--- src/rtl/serial_add_pkg.sv ---
// serial_add_pkg: shared state encoding and width limit for the bit-serial adder.
package serial_add_pkg;
    typedef enum logic [1:0] {
        ST_IDLE = 2'd0,
        ST_RUN  = 2'd1,
        ST_DONE = 2'd2
    } state_t;
    localparam int MAX_WIDTH = 32;
endpackage

--- src/rtl/half_adder.sv ---
// half_adder: one-bit half adder; ports a, b in; s (xor) and c (and) out.
module half_adder (
    input  logic a,
    input  logic b,
    output logic s,
    output logic c
);
    assign s = a ^ b;
    assign c = a & b;
endmodule

--- src/rtl/serial_fa_bit.sv ---
// serial_fa_bit: full adder cell from two half adders; ports a, b, ci in; s, co out.
module serial_fa_bit (
    input  logic a,
    input  logic b,
    input  logic ci,
    output logic s,
    output logic co
);
    logic s0, c0, c1;
    half_adder u_ha0 (.a(a),  .b(b),  .s(s0), .c(c0));
    half_adder u_ha1 (.a(s0), .b(ci), .s(s),  .c(c1));
    assign co = c0 | c1;
endmodule

--- src/rtl/serial_add_ctrl.sv ---
// serial_add_ctrl: bit-serial WIDTH-bit adder; in_valid/in_ready take a, b, cin; out_valid/out_ready return sum, cout; busy flags RUN/DONE.
module serial_add_ctrl
    import serial_add_pkg::*;
#(
    parameter int WIDTH = 8
) (
    input  logic             clk,
    input  logic             rst,
    input  logic             in_valid,
    output logic             in_ready,
    input  logic [WIDTH-1:0] a,
    input  logic [WIDTH-1:0] b,
    input  logic             cin,
    output logic             out_valid,
    input  logic             out_ready,
    output logic [WIDTH-1:0] sum,
    output logic             cout,
    output logic             busy
);
    localparam int CW = (WIDTH > 1) ? $clog2(WIDTH) : 1;
    state_t           state, state_nxt;
    logic [WIDTH-1:0] sa, sb, sum_r;
    logic             carry, fa_s, fa_c, last;
    logic [CW-1:0]    cnt;
    serial_fa_bit u_fa (.a(sa[0]), .b(sb[0]), .ci(carry), .s(fa_s), .co(fa_c));
    assign last      = cnt == CW'(WIDTH - 1);
    assign in_ready  = state == ST_IDLE;
    assign out_valid = state == ST_DONE;
    assign busy      = state != ST_IDLE;
    assign sum       = sum_r;
    assign cout      = out_valid & carry;
    always_ff @(posedge clk or posedge rst)
        if (rst) state <= ST_IDLE;
        else     state <= state_nxt;
    always_comb begin
        state_nxt = state;
        state_nxt = (state == ST_IDLE) ? (in_valid ? ST_RUN : ST_IDLE) :
                    (state == ST_RUN)  ? (last ? ST_DONE : ST_RUN) :
                                         (out_ready ? ST_IDLE : ST_DONE);
    end
    // Sum enters at the MSB so that after WIDTH shifts bit 0 lands at sum[0].
    always_ff @(posedge clk or posedge rst)
        if (rst) begin
            sa    <= '0;
            sb    <= '0;
            sum_r <= '0;
            carry <= 1'b0;
            cnt   <= '0;
        end else if (state == ST_IDLE && in_valid) begin
            sa    <= a;
            sb    <= b;
            carry <= cin;
            cnt   <= '0;
        end else if (state == ST_RUN) begin
            sa    <= sa >> 1;
            sb    <= sb >> 1;
            sum_r <= WIDTH'({fa_s, sum_r} >> 1);
            carry <= fa_c;
            cnt   <= last ? cnt : cnt + 1'b1;
        end
endmodule

--- config.mk ---
export PLATFORM = asap7
export DESIGN_NAME = serial_add_ctrl
export DESIGN_NICKNAME = d
export VERILOG_FILES = /design/src/rtl/serial_add_pkg.sv /design/src/rtl/half_adder.sv /design/src/rtl/serial_fa_bit.sv /design/src/rtl/serial_add_ctrl.sv
export SDC_FILE = /design/constraint.sdc
export NUM_CORES = 1
export LEC_CHECK = 0
export ABC_CLOCK_PERIOD_IN_PS = 290
export BUFFER_PORTS_ARGS = -buffer_cell BUFx2_ASAP7_75t_R
export CAP_MARGIN = 20
export CORE_UTILIZATION = 30
export CORNER = TC
export CTS_CLUSTER_SIZE = 25
export DETAILED_ROUTE_END_ITERATION = 10
export PLACE_DENSITY_LB_ADDON = 0.12
export SYNTH_ARGS = -nofsm -noshare
export SYNTH_HDL_FRONTEND = slang
export SYNTH_SLANG_ARGS = --single-unit
--- constraint.sdc ---
# times in ps, capacitances in fF
create_clock -name clk -period 290 [get_ports clk]
set_input_delay 87 -clock clk [delete_from_list [all_inputs] [get_ports clk]]
set_output_delay 87 -clock clk [all_outputs]
set_load 2 [all_outputs]
-- Word level (Yosys, flattened, before mapping)
Cells that the tools add are included.
- eq/ne operators: 4
- divide/modulo/power cells: 0
- add/sub/neg operators: 1
- reduce and logical (&&, ||, !) cells: 6
- mux-type cells: 14
- order comparisons: 0
- shifts and indexed selects: 0
- bitwise gates (word level): 7
- $mul: 0
- operator list (kind ; number):
    8-bit 2-to-1 mux ; 4
    3-bit 2-to-1 mux ; 3
    2-bit 2-to-1 mux ; 4
    2-bit AND reduction ; 2
    2-bit nonzero test ; 2
    3-bit by 1-bit adder with 3-bit output (second input constant) ; 1
    1-bit AND ; 3
    3-bit == test (second input constant) ; 1
    1-bit 2-to-1 mux ; 3
    2-bit by 1-bit == test with 1-bit output (second input constant) ; 1
    2-bit == test (second input constant) ; 1
    2-bit zero test ; 1
    2-bit by 1-bit != test with 1-bit output (second input constant) ; 1
    1-bit XOR ; 2
    1-bit logical AND ; 1
    1-bit inverter ; 1
    1-bit OR ; 1
- memories: 0
- word-level logic and storage cells: 38
- ROM bits: 0
- RAM bits: 0
- register bits after elaboration: 30
- bits in latches: 0

-- Logic depth before layout (Yosys ltp)
Gate-level depths: netlist (run 1).
- depth after elaboration: 5
- gate-level depth with buffers: 5

-- Modules after synthesis
A second synthesis (run 1) with hierarchy kept.
- cell total of the unflattened synthesis: 176
- area total of the unflattened synthesis: 25.034 µm²
- modules (own cells, without submodules) (module ; area an instance (µm²) ; instances ; cells an instance):
    serial_add_ctrl ; 24.334 ; 1 ; 171
    half_adder ; 0.262 ; 2 ; 2
    serial_fa_bit ; 0.175 ; 1 ; 1

-- Worst setup path after synthesis (run 1)
OpenSTA, ideal clock, no wires.
- kind: register to output
- start: reg state[1]
- end: out cout
- path buffers: 1
- data arrival time: 161.7 ps
- cell stages (with the launch flop): 4
- setup slack: 41.3 ps
- data required time: 203.0 ps
- path through: DFFASRHQNx1 -> INVx1 -> BUFx2 -> AND3x1
- cells in the longest elaborated chain, start to end: 2
- RTL lines (what ; line ; RTL):
    start, declared ; serial_add_ctrl.sv:21 ; state_t state, state_nxt;
    start signal, assigned ; serial_add_ctrl.sv:34 ; else state <= state_nxt;
    2-bit == test ; serial_add_ctrl.sv:28 ; assign out_valid = state == ST_DONE;
    1-bit AND ; serial_add_ctrl.sv:31 ; assign cout = out_valid & carry;
    end, declared ; serial_add_ctrl.sv:17 ; output logic cout,
Every way passes these cells.

-- Worst setup path in the final report (run 1)
- start: reg carry
- end: out cout
- cells in the longest elaborated chain, start to end: 1
- RTL lines (what ; line ; RTL):
    start, declared ; serial_add_ctrl.sv:23 ; logic carry, fa_s, fa_c, last;
    start signal, assigned ; serial_add_ctrl.sv:52 ; carry <= cin;
    1-bit AND ; serial_add_ctrl.sv:31 ;
Every way passes these cells.

==> results of run 1 <==
## area by class of cell
cell class	instances	share of cell area [%]
Multi-Input combinational cell	91	32.6
Clock buffer	8	2.94
Tie cell	30	4.34
Sequential cell	30	37.6
Tap cell	66	6.36
Timing Repair Buffer	44	11.2
Inverter	34	5.01
## cells in the final DEF, fill, tap and decap left out, types with 3 or more instances in the layout
master	n
AND2x2_ASAP7_75t_R	3
AND3x1_ASAP7_75t_R	16
AO21x1_ASAP7_75t_R	9
AO221x2_ASAP7_75t_R	6
AO22x1_ASAP7_75t_R	5
AO22x2_ASAP7_75t_R	7
BUFx2_ASAP7_75t_R	37
BUFx3_ASAP7_75t_R	12
BUFx8_ASAP7_75t_R	3
DFFASRHQNx1_ASAP7_75t_R	30
INVx1_ASAP7_75t_R	32
NOR2x1_ASAP7_75t_R	8
OA21x2_ASAP7_75t_R	14
OAI22x1_ASAP7_75t_R	4
OR3x1_ASAP7_75t_R	7
TIEHIx1_ASAP7_75t_R	30
## power groups by stage
stage | sequential [uW] | clock [uW] | combinational (uW)
after CTS | 235 | 95.8 | 363
after floorplan | 234 | 0 | 324
after global placement | 239 | 0 | 355
after detailed placement | 239 | 0 | 357
final | 235 | 94.0 | 361
after global routing | 238 | 98.9 | 382
## critical path, delay by kind of cell, from the launching register on
kind / cells / cell delay (ps)
DFF: 1 / 67
buffers and inverters: 2 / 48
and+or+nand+nor: 1 / 29
## cells by family after synthesis
family / after synthesis / share of synthesized area (%)
AOI/OAI and AO/OA: 50 / 25.0
adders and majority gates: 1 / 0.841
DFF: 30 / 46.8
and+or+nand+nor: 40 / 14.8
buffers and inverters: 47 / 12.3
other: 1 / 0.180
## state kept, by name, summed over array words and instances, names as in the netlist
register,flops
state,2
sb,8
carry,1
sum,8
sa,8
cnt,3
## repair_timing
action                                  CTS  global route
hold endpoints to repair                  0             0
hold buffers                              0             0
pin swaps                                 0             0
gates resized for setup                   0             1
endpoints found under the setup margin    1             1
setup buffers                             2             1
## through the flow
stage,total power [uW],cell area (um2)
after floorplan,558,25.5
after global placement,594,29.1
after detailed placement,595,29.1
after CTS,693,30.2
after global routing,719,30.3
final,689,30.3
## per-layer routing
layer / wire [um] / part of all wire, % / track usage (%) / up-vias
M5: 17 / 3.6 / 1.85 / 0
M4: 27 / 5.7 / 1.98 / 23
M2: 200 / 42 / 10.8 / 949
M7: 0 / 0 / 0 / -
M1: - / - / - / 667
M6: 0 / 0 / 0 / 0
M3: 225 / 48 / 9.24 / 54
## path summary, 6_finish.rpt
kind,startpoint,endpoint,cells after the start
max in group asynchronous,rst,sa[4]$_DFFE_PP0P_,3
min,sa[1]$_DFFE_PP0P_,sa[1]$_DFFE_PP0P_,1
max reg2reg,state[1]$_DFF_PP0_,sa[7]$_DFFE_PP0P_,6
min in group asynchronous,rst,sa[1]$_DFFE_PP0P_,3
min reg2reg,sa[1]$_DFFE_PP0P_,sa[1]$_DFFE_PP0P_,1
max,carry$_DFFE_PP0P_,cout,3
==> summary.md, run 1 <==
For the cell-internal power, the log shows 431 uW. The number of hold violations in the final report is 0, and the post-synth design cell area is 24.3 um2. The share of the synthesized area in the top cell type is 46.8%, and the clock skew is 4.15 ps.

The setup path with the least slack is of type reg2out. Dividing the detail-routed wire length by the instance count gives 1.55 um. The antenna diode count was 0.

Type of the tightest min-delay check: reg2reg. The number of warnings printed during yosys synthesis is 1. The most used flip-flop cell after synthesis is DFFASRHQNx1_ASAP7_75t_R. The post-route clock period utilization came out at 97.2%. The deepest level of the CTS H-tree came out at 2. Height of the die: 11.0 um. After detailed routing, the total wire length is 471 um.

Max-cap violations in this run came to 0. Clock tree synthesis found a total of 30 sinks. The run finished with clean final reports. Slowest cell on the critical path: DFFASRHQNx1_ASAP7_75t_R. After synthesis, the cell types taking the most area are DFFASRHQNx1_ASAP7_75t_R 47%, INVx1_ASAP7_75t_R 5.9%, OA21x2_ASAP7_75t_R 5.9%.

The largest single stage delay on the critical path is 67 ps. For the worst setup path, the data required time is 203 ps. Peak ir drop on the vdd network: 4.14 mV. The commonest cells after synthesis are 33 x INVx1_ASAP7_75t_R, 30 x DFFASRHQNx1_ASAP7_75t_R, 16 x AND3x1_ASAP7_75t_R. The largest fanout of any net on the critical path came out at 3.

The first-pass GRT wire length is 746 um. Dividing total power by cell area gives a power density of 22,800 nW/um2. The remaining antenna violation count after routing is 0, and the headroom to the max-slew limit is 70.1%. The final-layout setup total negative slack is 0 ps, and the register-to-register setup slack is 55 ps. The count of buffers inserted at the top-level ports came out at 32. The kind of start point of the critical path was a flop.

Entering global routing, the biggest net connects 31 pins. The number of fillers in the final layout came out at 428. Clock latency on the worst-skew pair, taken at its later pin, is 51 ps. The post-route DRC violation count is 0. In this run, the combinational gates consume 52.3% of the power. Routability-driven placement finished with a final weighted congestion of 0.502. The minimum clock period after layout is 282 ps, and the data arrival at the endpoint of the critical path is 195 ps.

Once the floorplan was initialized, standard cells occupied 30.4% of the core. The run gives 0 as the residual overflow from global routing. In this run, synthesis produced a sequential element count of 30. STA classifies the critical path endpoint as a primary output. Registers take 11.4 um2. The total area inside the core boundary comes to 79.9 um2. Summing all multi-input logic gate instances after layout gives 9.87 um2. The total number of nets in the final design is 258, and the final count of negative-setup-slack endpoints is 0.

The net switching share of the total power was 37.4%. Setup slack closes at 8.19 ps. Counting along the longest clock path gives a buffer depth of 2. The run gives 342 um as the half-perimeter wire length after detailed placement. Based on the critical path, the design can be clocked at up to 3550 MHz.

For this block, the initial DRC count from the detailed router was 53. For the number of pins exceeding their max-slew limit in the final report, the log shows 0. The critical path goes through INVx1, AND3x1, BUFx2. The tools report the TritonCTS buffer count as 5. The run gives 0.0196 uW as the static leakage. The floorplan row count is 33, and the fraction of final layout cells with drive strength greater than 1 is 36.3%. The end-of-flow core utilization is 37.9%, and the aggregate global-route resource usage is 4.85%. OpenSTA, run right after detailed placement, puts the worst setup slack at 45.0 ps.

The largest total area in the synthesized netlist belongs to DFFASRHQNx1_ASAP7_75t_R. Clock tree synthesis selected as its root buffer the cell BUFx2_ASAP7_75t_R. From synthesis to final layout, the design area changed by 24.7%. The floorplan step defined a die boundary enclosing 121 um2. For the via count of the first global-routing pass, the log shows 1,620.

The slew at the pin closest to its max-slew limit is 95.5 ps. The floorplan step set the die width to 11.0 um. The fraction of the yosys area taken by sequential cells is 46.8%, and the synthesized area per cell is 0.144 um2. For the share of power burned in the clock network, the log shows 13.6%.

The number of different library cells used by synthesis comes to 26. The count of TritonRoute iterations in the first routing pass came out at 2. For this run, the number of standard cells in the final layout without fillers is 303. The routed layout has 1,693 vias.

Via count normalized by instance count: 5.59. TritonCTS built the clock tree. The share of flip-flops with an asynchronous set or reset after synthesis works out to 100%. Clock-pin slew was measured on the worst setup and hold paths at 29 ps. The logs give 55.4 ps for the final-layout worst hold slack and 33 for the boundary pin count. Setup repair after global routing left no endpoint under its margin. By instance count, the leading cell after synthesis is INVx1_ASAP7_75t_R. Synthesis handed over a netlist of 169 instances.

Sequential cells burn 34.0% of the power. The logs give 292 for the number of cells in the design after placement and 258 uW for the switching power.
No activity file was read; power rests on OpenSTA's default activity.
==> run 2, diff against run 1 <==
--- a/config.mk
+++ b/config.mk
@@ -8,11 +8,13 @@
 export ABC_CLOCK_PERIOD_IN_PS = 290
 export BUFFER_PORTS_ARGS = -buffer_cell BUFx2_ASAP7_75t_R
 export CAP_MARGIN = 20
+export CORE_ASPECT_RATIO = 2
 export CORE_UTILIZATION = 30
 export CORNER = TC
 export CTS_CLUSTER_SIZE = 25
 export DETAILED_ROUTE_END_ITERATION = 10
 export PLACE_DENSITY_LB_ADDON = 0.12
+export SKIP_LAST_GASP = 1
 export SYNTH_ARGS = -nofsm -noshare
 export SYNTH_HDL_FRONTEND = slang
 export SYNTH_SLANG_ARGS = --single-unit
==> summary.md, run 2 (same netlist as run 1, synthesis figures left out) <==
The first-pass GRT wire length came out at 804 um. Setup repair after global routing left no endpoint under its margin. Summed over all cells, the static leakage comes to 0.0197 uW. The H-tree was split into 2 levels.

The data arrival at the endpoint of the critical path is 195 ps, and the fraction of final layout cells with drive strength greater than 1 is 36.4%. In this run the critical register-to-register path is launched from state[0]$_DFF_PP0_. The number of cells on the worst reg-to-reg path is 6.

The number of hold violations in the final report is 0, and the floorplan row count is 46. Category of the worst setup path capture point: a primary output. Static timing analysis puts the maximum clock frequency at 3550 MHz. From bottom edge to top edge, the die measures 14.7 um. Leaving out fill and tap cells, the most frequent cell in the layout is BUFx2_ASAP7_75t_R. After layout, the minimum clock period comes to 282 ps.

The slowest cell on the critical path is DFFASRHQNx1_ASAP7_75t_R. The run finished with clean final reports. The path with the worst hold slack has its endpoint at state[1]$_DFF_PP0_.

The logs give 31.1 um2 for the post-route cell area and 31 um for the wire length on M4. Residual overflow from global routing: 0. The worst setup path is of the reg2out kind. The top cell types in the final layout, fill and taps aside, are 32 x BUFx2_ASAP7_75t_R, 31 x INVx1_ASAP7_75t_R, 30 x DFFASRHQNx1_ASAP7_75t_R, 30 x TIEHIx1_ASAP7_75t_R, 16 x AND3x1_ASAP7_75t_R. The post-placement worst setup slack is 34.2 ps, and the aggregate global-route resource usage is 5.50%. For this design, the CTS-stage hold fixing added 0 buffers. In the post-route analysis, the smallest setup slack over all paths is 8.12 ps. Once layout is complete, the utilization of the core stands at 39.7%.

The run gives 30.9% as the starting density of the core. The detailed router used layers up to and including M5. The number of DRC violations after detailed-routing iteration 0 was 29.

The cell at the root of the clock tree was BUFx4_ASAP7_75t_R. For the largest net degree at the start of global routing, the log shows 31. For the remaining antenna violation count after routing, the log shows 0. The path class of the tightest hold or removal check is in2reg. The peak per-stage delay on the critical path came out at 72 ps.

The depth of the worst hold-timing path is 3. During placement, the flow inserted port buffers numbering 32. At the end of routability-driven placement, the weighted congestion stood at 0.494. Before antenna repair, the detailed router went through 4 iterations.

The largest fanout of any net on the critical path was 3. The run gives 1,699 as the via count of the first global-routing pass. The tools report the peak ir drop on the vdd network as 4.34 mV.

The number of pins exceeding their max-slew limit in the final report was 0; the via count normalized by instance count was 5.26. Clock latency on the worst-skew pair, taken at its later pin, is 55 ps. The run gives 0 as the number of maximum-capacitance violations. Beginning of the worst hold path: out_ready. The antenna diode count is 0, and the die width is 8.36 um. For the final database, setup skew stands at 3.17 ps. For the pin with the worst max-slew slack, the measured transition is 93.9 ps. The post-route DRC violation count came out at 0. TritonCTS built the clock tree. Kind of start point of the critical path: a flop. The half-perimeter wire length after detailed placement came out at 367 um. Hold is met by 55.0 ps. In this run the register-to-register setup slack is 35 ps. STA puts the critical path data required time at 203 ps.

Counting the buffers created by CTS gives 5. The run gives 70.7% as the headroom to the max-slew limit. The number of buffers on the longest clock path was 2. Clock-pin slew was measured on the worst setup and hold paths at 21 ps.

Walking the worst path, the cells encountered are INVx2, AND3x1, BUFx2. The routed wirelength normalized by instance count was 1.51 um; the area of the core was 78.5 um2. From synthesis to final layout, the design area changed by 28.2%. The tools report the boundary pin count as 33. The die covers 123 um2. The tools report the reg-to-reg endpoint as sb[4]$_DFFE_PP0P_. The run gives 30 as the clock net sink count.

The worst path uses 97.2% of the clock period. Summing all placed instances gives a cell area of 29.7 um2. For the final routed database, the setup TNS stands at 0 ps.

Setup violations remaining at the end of the flow were counted as 0. The final layout contains routed wiring with a total length of 495 um. At the end of the flow, the number of nets in the layout was 257.

The routed length on M3 is 262 um, and the total number of vias is 1,725. The detailed router put a total of 175 um of wire on M2. Dividing total power by cell area gives a power density of 22,700 nW/um2.
==> run 2: changes by cell type in the layout (fill, tap and decap cells not counted) <==
| cell | change |
|---|---|
| BUFx10_ASAP7_75t_R | +2 |
| BUFx2_ASAP7_75t_R | -5 |
| BUFx3_ASAP7_75t_R | -2 |
| BUFx4_ASAP7_75t_R | +5 |
| BUFx6f_ASAP7_75t_R | +1 |
| BUFx8_ASAP7_75t_R | -3 |
| INVx1_ASAP7_75t_R | -1 |
| INVx2_ASAP7_75t_R | +1 |
| INVx3_ASAP7_75t_R | +1 |
==> run 2: layer usage <==
metal	up-vias	GRT usage, %
M4	22	2.07
M5	0	2.94
M2	974	10.1
M6	0	0
M1	665	-
M3	64	11.7
M7	-	0
==> run 2: report_power, final <==
group / total (uW) / switching (uW) / internal [uW] / leakage, uW
clock: 107 / 46.2 / 61.2 / 0.00129
sequential: 235 / 33.5 / 201 / 0.00521
combinational: 365 / 186 / 179 / 0.0132
total: 707 / 265 / 442 / 0.0197
==> run 2: layout make-up <==
| cell class | count | area [um2] |
|---|---|---|
| clock buffer | 7 | 0.919 |
| clock inverter | 1 | 0.0729 |
| fill | 438 | 47.4 |
| inverter | 34 | 1.53 |
| multi-input combinational | 91 | 9.87 |
| sequential | 30 | 11.4 |
| tap | 92 | 2.68 |
| tie | 30 | 1.31 |
| timing repair buffer | 43 | 3.35 |
==> run 2: per-stage QoR <==
| stage | total power (uW) | instances |
|---|---|---|
| after detailed placement | 595 | 316 |
| after global placement | 594 | 316 |
| final | 707 | 328 |
| after CTS | 712 | 328 |
| after global routing | 737 | 328 |
| after floorplan | 558 | 198 |
==> run 2: how the worst max path moves through the flow <==
stage,from,endpoint,slack (ps),cells after the start
after global routing,state[1]$_DFF_PP0_,cout,0.2,3
after detailed placement,in_valid,cnt[0]$_DFFE_PP0P_,34,4
final,carry$_DFFE_PP0P_,cout,8,3
after CTS,carry$_DFFE_PP0P_,cout,3,3
after floorplan,state[1]$_DFF_PP0_,cout,41,3
after global placement,in_valid,cnt[0]$_DFFE_PP0P_,37,4
==> run 2: timing repair <==
item	CTS	global route
setup buffers	4	0
hold endpoints to repair	0	0
gates resized for setup	1	1
endpoints found under the setup margin	4	1
==> run 2: critical path: cells and delay by family, from the launching register on <==
kind	cells	cell delay (ps)
flops	1	72
buf+inv	2	41
simple gates	1	26
==> run 3, diff against run 2 <==
--- a/config.mk
+++ b/config.mk
@@ -13,7 +13,7 @@
 export CORNER = TC
 export CTS_CLUSTER_SIZE = 25
 export DETAILED_ROUTE_END_ITERATION = 10
-export PLACE_DENSITY_LB_ADDON = 0.12
+export PLACE_DENSITY = 0.51
 export SKIP_LAST_GASP = 1
 export SYNTH_ARGS = -nofsm -noshare
 export SYNTH_HDL_FRONTEND = slang
==> summary.md, run 3 (same netlist as run 1, synthesis figures left out) <==
The run finished with clean final reports. The register-to-register setup slack was 43 ps. The clock reaches the later pin of the worst-skew pair after 54 ps. Leaving out fill and tap cells, the most frequent cell in the layout is BUFx2_ASAP7_75t_R. Timing analysis after detailed placement gives a worst setup slack of 33.7 ps. In the final layout, the share of cells above drive strength 1 is 36.2%. The largest net degree at the start of global routing is 31. The highest metal layer carrying signal wires in the routed design is M5. Cell internal power was estimated by the tool at 439 uW. In this run the static leakage power is 0.0197 uW. The logs give 33 for the boundary pin count and 786 um for the first-pass GRT wire length. The final route contains 1,703 vias. Combinational logic is responsible for 51.7% of the overall power. The filler cells instantiated in the layout total 450. For this block, the initial DRC count from the detailed router was 48. The count of buffers inserted at the top-level ports works out to 32. Startpoint-to-endpoint class of the critical path: reg2out. Global routing used 5.34% of the available tracks.

The die is 8.36 um wide. The minimum clock period after layout is 283 ps, and the total power is 702 uW. The number of hold violations in the final report is 0, and the routed wirelength normalized by instance count is 1.53 um. The die covers 123 um2. Routability-driven placement finished with a final weighted congestion of 0.497. The routed length on M3 is 272 um, and the share of total power in sequential cells is 33.7%. Counting cells, the worst reg-to-reg path comes to 3. The top cell types in the final layout, fill and taps aside, are 32 x BUFx2_ASAP7_75t_R, 31 x INVx1_ASAP7_75t_R, 30 x DFFASRHQNx1_ASAP7_75t_R, 30 x TIEHIx1_ASAP7_75t_R, 16 x AND3x1_ASAP7_75t_R. In this run the core area contains 46 standard-cell rows. The deepest level of the CTS H-tree is 2, and the relative area change from synthesis to final layout is 28.0%.

The worst-case IR drop observed on VDD is 3.95 mV. For this run, the share of the core covered by cells in the final layout is 39.6%. The smallest setup slack after layout was 7.13 ps; the CTS clock-pin slew for the worst setup and hold paths was 20 ps.

In the routed design, unresolved DRC markers number 0. The via count normalized by instance count was 5.21. The quantity of hold-fixing buffers added after cts is 0. The critical path starts at carry$_DFFE_PP0P_.

Setup repair after global routing could not meet its margin everywhere. For the worst setup path, the data arrival time is 196 ps. In this run the power spent charging and discharging nets is 263 uW.

The maximum clock frequency came out at 3540 MHz. The sequential cells in the finished layout cover a total of 11.4 um2. Max-cap violations in this run came to 0. The via count of the first global-routing pass is 1,607.

Setup violations remaining at the end of the flow were counted as 0. CTS placed an instance of BUFx4_ASAP7_75t_R at the clock tree root. For the pin with the worst max-slew slack, the measured transition is 95.2 ps. Half-perimeter wire length after detailed placement: 379 um. The clock net sink count is 30, and the final-layout setup total negative slack is 0 ps. For the cell area after placement, the log shows 29.9 um2. The worst setup path is launched from a flop. The tools report the clock skew as 3.22 ps.

The number of antenna diodes in the final layout is 0. The type of the tightest min-delay check is in2reg. The worst pin sits at a relative slew slack of 70.3%.

The wire length on M4 was 34 um. Dividing the final minimum period by the clock period gives 97.5%. Along the worst path, the maximum fanout reaches 3.

STA puts the critical path data required time at 203 ps. The residual overflow from global routing was 0. For this configuration, the core starts out at a cell density of 30.9%.

The power per cell area was 22,600 nW/um2; the height of the die was 14.7 um. Counting instances, the worst hold path has a depth of 3. For the count of TritonRoute iterations in the first routing pass, the log shows 3.

Summing all non-filler instances in the final layout gives an area of 31.1 um2. The net count of the finished layout is 256. Net switching is 37.4% of the power. Worst min-delay path endpoint: state[1]$_DFF_PP0_. The TritonCTS buffer count was 5. Summing all multi-input logic gate instances after layout gives 9.93 um2.

TritonCTS built the clock tree. Share of power burned in the clock network: 14.6%. For this block, wires on M2 add up to 171 um. The total area inside the core boundary comes to 78.5 um2.

The tools report the beginning of the worst hold path as out_ready. The number of pins exceeding their max-slew limit in the final report came out at 0. The tools report the reg-to-reg endpoint as sa[6]$_DFFE_PP0P_.

Counting along the longest clock path gives a buffer depth of 2. The category of the worst setup path capture point was a primary output. The start of the worst register-to-register path is state[0]$_DFF_PP0_.

The remaining antenna violation count after routing is 0. The tools report the total wire length after detailed routing as 501 um.
-- run 3: critical path, cell delays in order (launching register included) --
cell	delay (ps)
DFFASRHQNx1_ASAP7_75t_R	65
INVx1_ASAP7_75t_R	26
AND3x1_ASAP7_75t_R	28
BUFx2_ASAP7_75t_R	22
-- run 3: how the worst max path moves through the flow --
stage                               endpoint  depth (start not counted)  slack, ps
after floorplan                         cout                          3         41
after global placement    cnt[0]$_DFFE_PP0P_                          4         37
after detailed placement  cnt[0]$_DFFE_PP0P_                          4         34
after CTS                               cout                          3          4
after global routing                    cout                          3         -2
final                                   cout                          3          7
-- run 3: cell type report --
class	count	share of cell area, %
tie cells	30	4.22
multi-input cells	91	32.0
clock buffers	8	3.10
repair buffers	42	10.6
inverters	34	4.93
flip-flops and latches	30	36.6
well taps	92	8.63
-- run 3: timing repair --
| action | in CTS | in global routing |
|---|---|---|
| setup buffers | 1 | 0 |
| gates cloned | 0 | 0 |
| endpoints found under the setup margin | 1 | 2 |
| gates resized for setup | 0 | 4 |
-- run 3: power by group through the flow --
stage	clock, uW	sequential (uW)	combinational, uW
global route	108	240	383
global placement	0	239	357
floorplan	0	234	324
CTS	104	236	362
detailed placement	0	239	358
finish	103	237	363
-- run 3: metrics by stage --
stage / hold WS, ps / instances
after floorplan: 55.1 / 198
after global placement: 57.2 / 318
after detailed placement: 57.8 / 318
final: 56.6 / 327
after CTS: 54.9 / 327
after global routing: 54.2 / 327
-- run 3: metal layers --
| layer | GRT usage, % | vias to the layer above |
|---|---|---|
| M1 | - | 663 |
| M2 | 9.56 | 951 |
| M3 | 11.6 | 68 |
| M4 | 2.13 | 21 |
| M5 | 2.70 | 0 |
| M6 | 0 | 0 |
| M7 | 0 | - |
